===== src/rtl/io_btn_conditioner.sv =====
// Pushbutton/switch conditioner: per-channel synchroniser, debounce, edge detect,
// software-cleared sticky event flags and a registered interrupt request.

module io_btn_ch #(
  parameter int SYNC_STAGES     = 2,
  parameter int DEBOUNCE_CYCLES = 16,
  parameter int EDGE_MODE       = 0,
  parameter int ACTIVE_LOW      = 0
) (
  input  logic i_clk,
  input  logic i_rst,
  input  logic i_btn,
  input  logic i_clr,
  output logic o_level,
  output logic o_rise,
  output logic o_fall,
  output logic o_sticky
);
  localparam int CW = $clog2(DEBOUNCE_CYCLES + 1);
  localparam logic [CW-1:0] CNT_LAST = CW'(DEBOUNCE_CYCLES - 1);

  logic [SYNC_STAGES-1:0] sync_q;
  logic [CW-1:0]          cnt;
  logic raw, sync, next_stable, rise_n, fall_n, evt;

  assign raw  = (ACTIVE_LOW != 0) ? ~i_btn : i_btn;
  assign sync = sync_q[SYNC_STAGES-1];

  // o_level doubles as the debounced 'stable' register
  always_comb begin
    next_stable = o_level;
    if (sync != o_level && cnt == CNT_LAST) next_stable = sync;
    rise_n = next_stable & ~o_level;
    fall_n = ~next_stable & o_level;
    case (EDGE_MODE)
      0:       evt = rise_n;
      1:       evt = fall_n;
      default: evt = rise_n | fall_n;
    endcase
  end

  always_ff @(posedge i_clk) begin
    if (i_rst) begin
      sync_q   <= '0;
      cnt      <= '0;
      o_level  <= 1'b0;
      o_rise   <= 1'b0;
      o_fall   <= 1'b0;
      o_sticky <= 1'b0;
    end else begin
      sync_q <= {sync_q[SYNC_STAGES-2:0], raw};
      if (sync == o_level || cnt == CNT_LAST) cnt <= '0;
      else                                    cnt <= cnt + 1'b1;
      o_level  <= next_stable;
      o_rise   <= rise_n;
      o_fall   <= fall_n;
      // a new event outranks a clear landing in the same cycle
      o_sticky <= (o_sticky & ~i_clr) | evt;
    end
  end
endmodule

module io_btn_conditioner #(
  parameter int NUM_CH          = 4,
  parameter int SYNC_STAGES     = 2,
  parameter int DEBOUNCE_CYCLES = 16,
  parameter int EDGE_MODE       = 0,
  parameter int ACTIVE_LOW      = 0
) (
  input  logic              i_clk,
  input  logic              i_rst,
  input  logic [NUM_CH-1:0] i_btn,
  input  logic [NUM_CH-1:0] i_clr,
  input  logic [NUM_CH-1:0] i_irq_en,
  output logic [NUM_CH-1:0] o_level,
  output logic [NUM_CH-1:0] o_rise,
  output logic [NUM_CH-1:0] o_fall,
  output logic [NUM_CH-1:0] o_sticky,
  output logic              o_irq
);
  io_btn_ch #(
    .SYNC_STAGES(SYNC_STAGES), .DEBOUNCE_CYCLES(DEBOUNCE_CYCLES),
    .EDGE_MODE(EDGE_MODE), .ACTIVE_LOW(ACTIVE_LOW)
  ) u_ch [NUM_CH-1:0] (
    .i_clk(i_clk), .i_rst(i_rst), .i_btn(i_btn), .i_clr(i_clr),
    .o_level(o_level), .o_rise(o_rise), .o_fall(o_fall), .o_sticky(o_sticky)
  );

  always_ff @(posedge i_clk) begin
    if (i_rst) o_irq <= 1'b0;
    else       o_irq <= |(o_sticky & i_irq_en);
  end
endmodule


===== config.mk =====
export PLATFORM = asap7
export DESIGN_NAME = io_btn_conditioner
export DESIGN_NICKNAME = d
export VERILOG_FILES = /design/src/rtl/io_btn_conditioner.sv
export SDC_FILE = /design/constraint.sdc
export NUM_CORES = 1
export LEC_CHECK = 0
export ABC_AREA = 1
export BUFFER_PORTS_ARGS = -buffer_cell BUFx4_ASAP7_75t_R
export CAP_MARGIN = 20
export CELL_PAD_IN_SITES_DETAIL_PLACEMENT = 0
export CELL_PAD_IN_SITES_GLOBAL_PLACEMENT = 1
export CORE_MARGIN = 1.5
export CORE_UTILIZATION = 30
export CORNER = WC
export DETAILED_ROUTE_END_ITERATION = 10
export PLACE_DENSITY_LB_ADDON = 0.1
export SLEW_MARGIN = 10
export SYNTH_ARGS = -nofsm -noshare
export SYNTH_HDL_FRONTEND = slang
export SYNTH_SLANG_ARGS = --single-unit

===== constraint.sdc =====
# times in ps, capacitances in fF
create_clock -name i_clk -period 260 [get_ports i_clk]
set_input_delay 52 -clock i_clk [delete_from_list [all_inputs] [get_ports i_clk]]
set_output_delay 52 -clock i_clk [all_outputs]
set_load 2 [all_outputs]

==> reports/qor.csv, run 1 <==
stage,metric,value,unit
outcome,status,"complete, but fails checks",
outcome,violated checks,setup timing,
cells_and_area,ANT cells,0,
timing,fmax,3320,MHz
logic_synthesis,most instantiated cells after synthesis,"45 x DFFHQNx1, 27 x INVx1, 25 x NOR2x1",
clock_tree,CTS tree,done,
cells_and_area,share of layout cells above drive strength 1,54.5,%
logic_synthesis,"Distinct cells, synth",21,
die,Die W,12.8,um
logic_synthesis,leading cell type by number of instances after synthesis,DFFHQNx1,
routing,Routed Antenna Nets,0,
placement,pre-CTS setup slack,-5.04,ps
logic_synthesis,"Net Count, Synth",217,
clock_tree,TritonCTS buffer count,5,
routing,DR vias,1635,
timing,Slew Limit Fails,0,
worst_hold_path,min-delay worst type,input pin to register,
die,# IOs,31,
clock_tree,Clock Tree Root,BUFx2,
clock_tree,clock-pin slew on the worst setup and hold paths,59,ps
cells_and_area,# fillers,501,
pwr,peak supply drop,1.83,mV
logic_synthesis,"area leader, netlist",DFFHQNx1,
setup_path,critical path class,register to output port,
timing,Least-Margin Pin Slew,85.4,ps
cells_and_area,Seq. cell area,13.1,um^2
routing,initial drt markers,20,
placement,final HPWL from detailed placement,322,um
clock_tree,Clock Sinks,45,
pwr,Pwr Density,6580,nW/um^2
die,Initial Util,31.2,%
cells_and_area,Nets,289,
cells_and_area,multi-input combinational cell area,13.2,um^2
logic_synthesis,Post-Syn Area per Cell,0.142,um^2
cells_and_area,Layout area overhead,32.7,%
timing,Tmin final,301,ps
logic_synthesis,Synth warnings,1,
routing,WL final,426,um
logic_synthesis,Post-synth ARST share,0,%
timing,setup TNS,-481,ps
clock_tree,Max Buffers Root-to-Sink,2,
logic_synthesis,synthesis-stage register bit count,45,
job,Max-cap violations,0,
clock_tree,Worst-Skew Late Latency,81,ps
setup_path,Crit. End Element,output port,
timing,Setup Skew,7.58,ps
setup_path,element type at the critical path start,register,
die,Die Span Y,12.8,um
placement,Port Buffers,30,
setup_path,r2r setup slk,-35,ps
global_routing,gr usage total,3.40,%
global_routing,grt ovf,0,
timing,Fin Hold WS,17.1,ps
placement,Placer Congestion,0.508,
routing,drt pass-1 iters,2,
global_routing,largest net degree at the start of global routing,21,
routing,Vias/cell,4.74,
routing,wire per inst,1.23,um
setup_path,crit-path max FO,2,
logic_synthesis,most used flip-flop cell after synthesis,DFFHQNx1,
timing,RSZ-0062 raised after global routing,yes,
cells_and_area,fin util,41.4,%
timing,setup violators final,27,
timing,Worst slew margin,73.3,%
timing,Final Hold Fails,0,
setup_path,Worst EP required,208,ps
clock_tree,H-tree levels,2,
timing,Final period util,116,%
die,floorplan row count,35,
global_routing,vias in the first global route,1562,
pwr,Leakage,560,nW
die,core area,92.4,um^2
die,DIE AREA,164,um^2
global_routing,first-pass GRT wire length,712,um
setup_path,CP arrival,249,ps
logic_synthesis,register area share after synthesis,45.5,%
routing,drt drc,0,
logic_synthesis,area share of the largest cell type after synthesis,45.5,%
logic_synthesis,synthesized area,28.8,um^2
logic_synthesis,dominant cells by area after synthesis,"DFFHQNx1 46%, NOR2x1 7.6%, XOR2x2 6.1%",
logic_synthesis,Cells after Synth,203,
timing,setup ws final,-41.2,ps
==> layer usage <==
| metal | vias to the layer above | track usage, % | routed length (um) |
|---|---|---|---|
| M1 | 741 | - | - |
| M2 | 831 | 7.57 | 194 |
| M3 | 46 | 6.00 | 184 |
| M4 | 17 | 1.93 | 33 |
| M5 | 0 | 1.22 | 14 |
| M6 | 0 | 0 | 0 |
| M7 | - | 0 | 0 |
==> critical path: stages, from the launching register on <==
cell and delay (ps):
DFFHQNx1 92, BUFx3 37, INVx2 14, BUFx6f 24
==> cells in the final DEF (no fill, tap or decap) <==
cell,instances
BUFx6f,18
AND3x1,8
OA21x2,1
NAND2x1,3
BUFx2,47
AND2x2,15
NOR2x1,22
INVx1,21
DFFHQNx1,45
XNOR2x2,4
OAI21x1,8
NOR3x1,3
XOR2x2,11
INVx3,2
AO22x1,2
NAND3x2,4
BUFx4f,1
NOR2x2,13
NAND2x2,4
BUFx3,12
AO21x1,1
OR3x1,12
INVx2,5
BUFx4,13
==> kinds of logic (layout without fill, tap and decap cells) <==
logic type	after synthesis	count (layout)	synth area share (%)
XOR/XNOR	15	15	8.35
AO/OA/AOI/OAI	12	12	4.81
flip-flops	45	45	45.5
buffers and inverters	47	119	10.2
AND/OR/NAND/NOR	84	84	31.1
==> metrics by stage <==
stage | std cells | power, mW | cell area (um^2)
2_1_floorplan | 203 | 0.179 | 28.8
3_3_place_gp | 305 | 0.184 | 33.8
3_5_place_dp | 305 | 0.184 | 33.8
4_1_cts | 327 | 0.253 | 36.5
5_1_grt | 345 | 0.261 | 38.2
6_report | 345 | 0.252 | 38.2
==> repair_timing <==
action | 4_1_cts | 5_1_grt
hold buffers | 1 | 7
hold endpoints to repair | 1 | 7
endpoints found under the setup margin | 19 | 49
pin swaps | 5 | 21
gates resized for setup | 48 | 13
setup buffers | 14 | 13
==> worst paths after layout <==
| check | from | endpoint | cells after the start |
|---|---|---|---|
| max | u_ch[1].o_level | o_level[1] | 3 |
| min | i_rst | u_ch[0].sync_q[1] | 2 |
| max reg2reg | u_ch[0].o_level | u_ch[0].cnt[0] | 5 |
| min reg2reg | u_ch[2].sync_q[0] | u_ch[2].sync_q[1] | 1 |
==> where the power goes <==
part / switching (mW) / internal, mW / total (mW) / leakage (nW)
combinational: 0.00726 / 0.00927 / 0.0170 / 438
clock: 0.0481 / 0.0238 / 0.0719 / 7.54
sequential: 0.00108 / 0.162 / 0.163 / 115
==> registers in the layout (all words and copies together), names as in the netlist <==
name,count
u_ch.o_sticky,4
u_ch.o_level,4
u_ch.o_rise,4
u_ch.sync_q,8
u_ch.o_fall,4
o_irq,1
u_ch.cnt,20
==> cell type report <==
class / instances / area share, %
clock buffer: 7 / 1.45
timing repair buffer: 84 / 20.9
tap: 70 / 5.34
inverter: 28 / 3.55
sequential: 45 / 34.3
multi-input combinational: 111 / 34.4
Power figures use the tool's default switching activity.
==> inputs of run 2 (changes only) <==
--- a/config.mk
+++ b/config.mk
@@ -5,7 +5,6 @@
 export SDC_FILE = /design/constraint.sdc
 export NUM_CORES = 1
 export LEC_CHECK = 0
-export ABC_AREA = 1
 export BUFFER_PORTS_ARGS = -buffer_cell BUFx4_ASAP7_75t_R
 export CAP_MARGIN = 20
 export CELL_PAD_IN_SITES_DETAIL_PLACEMENT = 0
==> reports/qor.csv, run 2 <==
stage,metric,value,unit,change
cells_and_area,Seq. cell area,13.1,um^2,unchanged
global_routing,first-pass GRT wire length,756,um,was 712 um
die,Initial Util,31.4,%,was 31.2%
logic_synthesis,register area share after synthesis,50.8,%,was 45.5%
logic_synthesis,Cells after Synth,186,,was 203
timing,fmax,3310,MHz,was 3320 MHz
die,floorplan row count,33,,was 35
clock_tree,TritonCTS buffer count,5,,unchanged
cells_and_area,largest registers,"u_ch.cnt (20), u_ch.sync_q (8)",,unchanged
timing,Final period util,116,%,about the same
pwr,Pwr Density,7110,nW/um^2,was 6580 nW/um^2
logic_synthesis,synthesized area,25.8,um^2,was 28.8 um^2
cells_and_area,Layout area overhead,35.7,%,was 32.7%
pwr,Leakage,559,nW,was 560 nW
routing,WL final,457,um,was 426 um
cells_and_area,ANT cells,0,,unchanged
pwr,peak supply drop,2.20,mV,was 1.83 mV
routing,wire per inst,1.40,um,was 1.23 um
cells_and_area,"most common cell after layout, fill and taps aside",BUFx2,,unchanged
die,# IOs,31,,unchanged
timing,Least-Margin Pin Slew,102,ps,was 85.4 ps
clock_tree,Clock Tree Root,BUFx2,,unchanged
logic_synthesis,Post-Syn Area per Cell,0.139,um^2,was 0.142 um^2
job,Max-cap violations,0,,unchanged
cells_and_area,# fillers,423,,was 501
clock_tree,Clock Sinks,45,,unchanged
setup_path,critical path class,register to output port,,unchanged
timing,Slew Limit Fails,0,,unchanged
timing,Final Hold Fails,0,,unchanged
logic_synthesis,Post-synth ARST share,0,%,unchanged
setup_path,Worst EP required,208,ps,about the same
setup_path,r2r setup slk,-12,ps,was -35 ps
die,Die W,12.3,um,was 12.8 um
placement,Port Buffers,30,,unchanged
routing,drt pass-1 iters,2,,unchanged
clock_tree,clock-pin slew on the worst setup and hold paths,58,ps,was 59 ps
cells_and_area,max reg flops,20,,unchanged
timing,Tmin final,302,ps,was 301 ps
cells_and_area,"commonest non-fill, non-tap cells in the layout","57 x BUFx2, 45 x DFFHQNx1, 24 x AND3x1",,"was 47 x BUFx2, 45 x DFFHQNx1, 22 x NOR2x1"
die,DIE AREA,151,um^2,was 164 um^2
setup_path,CP arrival,250,ps,was 249 ps
timing,Fin Hold WS,15.0,ps,was 17.1 ps
worst_hold_path,min-delay worst type,input pin to register,,unchanged
routing,initial drt markers,36,,was 20
logic_synthesis,"Net Count, Synth",200,,was 217
clock_tree,Worst-Skew Late Latency,80,ps,was 81 ps
cells_and_area,multi-input combinational cell area,9.59,um^2,was 13.2 um^2
placement,Placer Congestion,0.503,,was 0.508
global_routing,gr usage total,3.91,%,was 3.40%
timing,Worst slew margin,68.2,%,was 73.3%
logic_synthesis,Synth warnings,1,,unchanged
global_routing,grt ovf,0,,unchanged
logic_synthesis,most used flip-flop cell after synthesis,DFFHQNx1,,unchanged
clock_tree,Max Buffers Root-to-Sink,2,,unchanged
timing,RSZ-0062 raised after global routing,yes,,unchanged
logic_synthesis,"area leader, netlist",DFFHQNx1,,unchanged
die,core area,82.3,um^2,was 92.4 um^2
logic_synthesis,most instantiated cells after synthesis,"45 x DFFHQNx1, 29 x INVx1, 24 x AND3x1",,"was 45 x DFFHQNx1, 27 x INVx1, 25 x NOR2x1"
placement,final HPWL from detailed placement,334,um,was 322 um
routing,Vias/cell,5.19,,was 4.74
cells_and_area,Biggest register,u_ch.cnt,,unchanged
setup_path,crit-path max FO,2,,unchanged
outcome,violated checks,setup timing,,unchanged
cells_and_area,share of layout cells above drive strength 1,54.2,%,was 54.5%
logic_synthesis,dominant cells by area after synthesis,"DFFHQNx1 51%, AND3x1 8.1%, XOR2x2 5.0%",,"was DFFHQNx1 46%, NOR2x1 7.6%, XOR2x2 6.1%"
timing,setup violators final,34,,was 27
timing,Setup Skew,7.71,ps,was 7.58 ps
logic_synthesis,leading cell type by number of instances after synthesis,DFFHQNx1,,unchanged
setup_path,element type at the critical path start,register,,unchanged
global_routing,vias in the first global route,1697,,was 1562
routing,drt drc,0,,unchanged
die,Die Span Y,12.3,um,was 12.8 um
logic_synthesis,synthesis-stage register bit count,45,,unchanged
routing,Routed Antenna Nets,0,,unchanged
clock_tree,CTS tree,done,,unchanged
logic_synthesis,area share of the largest cell type after synthesis,50.8,%,was 45.5%
global_routing,largest net degree at the start of global routing,29,,was 21
timing,setup ws final,-42.4,ps,was -41.2 ps
setup_path,Crit. End Element,output port,,unchanged
routing,DR vias,1692,,was 1635
cells_and_area,Nets,273,,was 289
cells_and_area,fin util,42.6,%,was 41.4%
logic_synthesis,"Distinct cells, synth",20,,was 21
outcome,status,"complete, but fails checks",,unchanged
clock_tree,H-tree levels,2,,unchanged
## run 2: cell types whose count changed after synthesis, sizes merged, moves of 5 or more
cell,change
NOR2,-27
AND3,+16
OR3,-8
AND4,+6
AND2,-5
BUF,+5
## run 2: layout make-up
| cell class | count | area share, % |
|---|---|---|
| sequential | 45 | 37.4 |
| multi-input combinational | 87 | 27.4 |
| timing repair buffer | 90 | 23.8 |
| tap | 66 | 5.49 |
| inverter | 30 | 4.28 |
| clock buffer | 8 | 1.66 |
## run 2: what timing repair did
| item | 4_1_cts | 5_1_grt |
|---|---|---|
| pin swaps | 10 | 8 |
| hold endpoints to repair | 1 | 3 |
| setup buffers | 16 | 8 |
| setup endpoints to repair | 25 | 43 |
| resized for setup | 52 | 7 |
| hold buffers | 1 | 3 |
## run 2: stage by stage
stage / worst slack [ps] / cell area, um^2 / std cells / TNS (ps) / total power, mW
final: -42.4 / 35.1 / 326 / -343 / 0.249
after global routing: -56.8 / 35.1 / 326 / -747 / 0.257
after CTS: -43.8 / 34.3 / 317 / -409 / 0.251
after detailed placement: -5.17 / 31.3 / 292 / -20.6 / 0.184
after global placement: -0.365 / 31.3 / 292 / -0.810 / 0.184
after floorplan: -33.9 / 25.8 / 186 / -310 / 0.178
## run 2: metal layers
| metal | up-vias | global-route usage (%) | wire length (um) |
|---|---|---|---|
| M1 | 730 | - | - |
| M2 | 872 | 7.93 | 180 |
| M3 | 74 | 7.75 | 220 |
| M4 | 16 | 2.25 | 43 |
| M5 | 0 | 1.17 | 13 |
| M6 | 0 | 0 | 0 |
| M7 | - | 0 | 0 |
## run 2: logic make-up after synthesis
group,synth area share (%)
and+or+nand+nor,22.1
buffers and inverters,12.8
DFF,50.8
AOI/OAI and AO/OA,9.31
xor gates and xnor gates,4.97
## run 2: worst max-delay path, cell delays in order, from the launching register on
cell	delay [ps]
DFFHQNx1	93
BUFx3	39
INVx3	14
BUFx6f	24
## run 2: worst paths after layout
check,start,end,depth (start not counted)
hold reg to reg,u_ch[3].sync_q[0],u_ch[3].sync_q[1],1
setup / recovery,u_ch[0].o_level,o_level[0],3
hold / removal,i_clr[0],u_ch[0].o_sticky,3
setup reg to reg,u_ch[0].o_level,u_ch[0].cnt[3],4
## run 2: power breakdown
group	internal, mW	switching (mW)	total (mW)
clock	0.0241	0.0470	0.0712
sequential	0.162	0.000878	0.163
combinational	0.00889	0.00636	0.0157
total	0.195	0.0543	0.249
==> inputs of run 3 (changes only) <==
--- a/config.mk
+++ b/config.mk
@@ -10,7 +10,7 @@
 export CELL_PAD_IN_SITES_DETAIL_PLACEMENT = 0
 export CELL_PAD_IN_SITES_GLOBAL_PLACEMENT = 1
 export CORE_MARGIN = 1.5
-export CORE_UTILIZATION = 30
+export CORE_UTILIZATION = 40
 export CORNER = WC
 export DETAILED_ROUTE_END_ITERATION = 10
 export PLACE_DENSITY_LB_ADDON = 0.1
==> reports/qor.csv, run 3 (same netlist as run 2, synthesis figures left out) <==
stage,metric,value,unit,change
pwr,Comb pwr share,6.5,%,was 6.3%
clock_tree,Worst-Skew Late Latency,80,ps,about the same
setup_path,Setup crit end,o_level[1],,was o_level[0]
cells_and_area,"most common cell after layout, fill and taps aside",BUFx2,,unchanged
worst_hold_path,min-delay worst type,input pin to register,,unchanged
pwr,Pwr Density,7040,nW/um^2,was 7110 nW/um^2
setup_path,Worst EP required,208,ps,about the same
setup_path,Critical Path Slowest Stage Cell,DFFHQNx1,,unchanged
die,Die W,11.0,um,was 12.3 um
global_routing,largest net degree at the start of global routing,27,,was 29
setup_path,critical-path cell list,BUFx3 -> INVx2 -> BUFx6f,,was BUFx3 -> INVx3 -> BUFx6f
timing,Fin Hold WS,15.5,ps,was 15.0 ps
setup_path,critical path class,register to output port,,unchanged
timing,Tmin final,300,ps,was 302 ps
clock_tree,H-tree levels,2,,unchanged
routing,drt pass-1 iters,2,,unchanged
setup_path,Crit. End Element,output port,,unchanged
setup_path,r2r setup slk,-30,ps,was -12 ps
routing,WL final,445,um,was 457 um
timing,Worst slew margin,69.8,%,was 68.2%
cells_and_area,# fillers,328,,was 423
die,core area,62.6,um^2,was 82.3 um^2
cells_and_area,max reg flops,20,,unchanged
setup_path,crit-path max FO,2,,unchanged
placement,Placer Congestion,0.543,,was 0.503
timing,setup violators final,39,,was 34
clock_tree,Max Buffers Root-to-Sink,2,,unchanged
job,Max-cap violations,0,,unchanged
die,Die Span Y,11.0,um,was 12.3 um
cells_and_area,share of layout cells above drive strength 1,54.9,%,was 54.2%
clock_tree,clock-pin slew on the worst setup and hold paths,57,ps,was 58 ps
outcome,status,"complete, but fails checks",,unchanged
pwr,peak supply drop,1.71,mV,was 2.20 mV
timing,Final period util,115,%,was 116%
die,DIE AREA,122,um^2,was 151 um^2
global_routing,gr usage total,4.57,%,was 3.91%
setup_path,CP arrival,248,ps,was 250 ps
global_routing,vias in the first global route,1658,,was 1697
pwr,cell internal pwr,195,uW,about the same
placement,placed cells,285,,was 292
global_routing,grt ovf,0,,unchanged
clock_tree,Clock Tree Root,BUFx2,,unchanged
pwr,Leakage,574,nW,was 559 nW
cells_and_area,"commonest non-fill, non-tap cells in the layout","56 x BUFx2, 45 x DFFHQNx1, 24 x AND3x1",,"was 57 x BUFx2, 45 x DFFHQNx1, 24 x AND3x1"
cells_and_area,Biggest register,u_ch.cnt,,unchanged
outcome,violated checks,setup timing,,unchanged
timing,Slew Limit Fails,0,,unchanged
setup_path,reg-to-reg critical path startpoint,u_ch[2].o_level,,was u_ch[0].o_level
pwr,clock power share,28.2,%,was 28.5%
timing,Least-Margin Pin Slew,96.8,ps,was 102 ps
setup_path,CP Launch Point,u_ch[1].o_level,,was u_ch[0].o_level
setup_path,element type at the critical path start,register,,unchanged
setup_path,worst-case reg-to-reg path depth,5,,was 4
pwr,Seq pwr share,65.3,%,was 65.2%
routing,drt drc,0,,unchanged
routing,Routed Antenna Nets,0,,unchanged
timing,Setup Skew,8.00,ps,was 7.71 ps
clock_tree,TritonCTS buffer count,5,,unchanged
routing,initial drt markers,35,,was 36
timing,setup ws final,-40.2,ps,was -42.4 ps
global_routing,first-pass GRT wire length,725,um,was 756 um
timing,RSZ-0062 raised after global routing,yes,,unchanged
cells_and_area,"non-filler cells, final",322,,was 326
routing,DR vias,1728,,was 1692
clock_tree,Clock Sinks,45,,unchanged
routing,wire per inst,1.38,um,was 1.40 um
routing,Vias/cell,5.37,,was 5.19
cells_and_area,Layout area overhead,37.0,%,was 35.7%
pwr,Switching Share,21.6,%,was 21.8%
cells_and_area,Nets,278,,was 273
placement,Port Buffers,30,,unchanged
clock_tree,CTS tree,done,,unchanged
timing,fmax,3330,MHz,was 3310 MHz
pwr,Psw,53.8,uW,was 54.3 uW
timing,Final Hold Fails,0,,unchanged
setup_path,Max stage delay on crit path,93,ps,about the same
placement,pre-CTS setup slack,-6.01,ps,was -5.17 ps
die,Initial Util,41.3,%,was 31.4%
setup_path,reg2reg end,u_ch[2].cnt[2],,was u_ch[0].cnt[3]
cells_and_area,largest registers,"u_ch.cnt (20), u_ch.sync_q (8)",,unchanged
placement,final HPWL from detailed placement,329,um,was 334 um
die,floorplan row count,29,,was 33
cells_and_area,ANT cells,0,,unchanged
die,# IOs,31,,unchanged
==> run 3: critical path, delay by kind of cell, from the launching register on <==
kind,cells,cell delay [ps]
flip-flops,1,93
buffers and inverters,3,76
==> run 3: worst min path at each step <==
stage,startpoint,to,slack (ps),cells past startpoint
2_1_floorplan,i_btn[0],u_ch[0].sync_q[0],62,1
3_3_place_gp,u_ch[0].sync_q[0],u_ch[0].sync_q[1],72,1
3_5_place_dp,u_ch[0].sync_q[0],u_ch[0].sync_q[1],73,1
4_1_cts,i_btn[1],u_ch[1].sync_q[0],0.5,2
5_1_grt,i_clr[2],u_ch[2].o_sticky,9,3
6_report,i_clr[3],u_ch[3].o_sticky,15,3
==> run 3: cell type report <==
cell class	count	area [um^2]	share of cell area, %
inverter	30	1.49	4.20
tap	58	1.69	4.78
timing repair buffer	95	8.88	25.1
multi-input combinational	87	9.65	27.3
clock buffer	7	0.554	1.57
sequential	45	13.1	37.1
==> run 3: repair_timing <==
action / in CTS / in global routing
setup endpoints to repair: 28 / 45
resized for setup: 55 / 12
hold buffers: 0 / 4
setup buffers: 17 / 11
endpoints found under the hold margin: 0 / 4
pin swaps: 10 / 13
==> run 3: power by group through the flow <==
stage | clock, mW | combinational [mW] | sequential (mW)
after global routing | 0.0760 | 0.0171 | 0.163
after global placement | 0 | 0.0141 | 0.169
after CTS | 0.0717 | 0.0151 | 0.163
final | 0.0702 | 0.0163 | 0.163
after detailed placement | 0 | 0.0143 | 0.170
after floorplan | 0 | 0.00805 | 0.170
==> run 3: per-layer routing <==
| metal | track usage, % | vias up | routed length (um) |
|---|---|---|---|
| M1 | - | 739 | - |
| M2 | 9.58 | 902 | 183 |
| M3 | 8.82 | 67 | 212 |
| M4 | 2.16 | 20 | 32 |
| M5 | 1.75 | 0 | 16 |
| M6 | 0 | 0 | 0 |
| M7 | 0 | - | 0 |
==> run 3: per-stage QoR <==
step | total power, mW | TNS, ps | area [um^2] | util (%)
after floorplan | 0.178 | -310 | 25.8 | -
after global placement | 0.184 | -0.756 | 31.2 | 49.8
after detailed placement | 0.184 | -22.7 | 31.2 | 49.8
after CTS | 0.249 | -493 | 34.2 | 54.6
after global routing | 0.256 | -909 | 35.4 | 56.5
final | 0.249 | -496 | 35.4 | 56.5
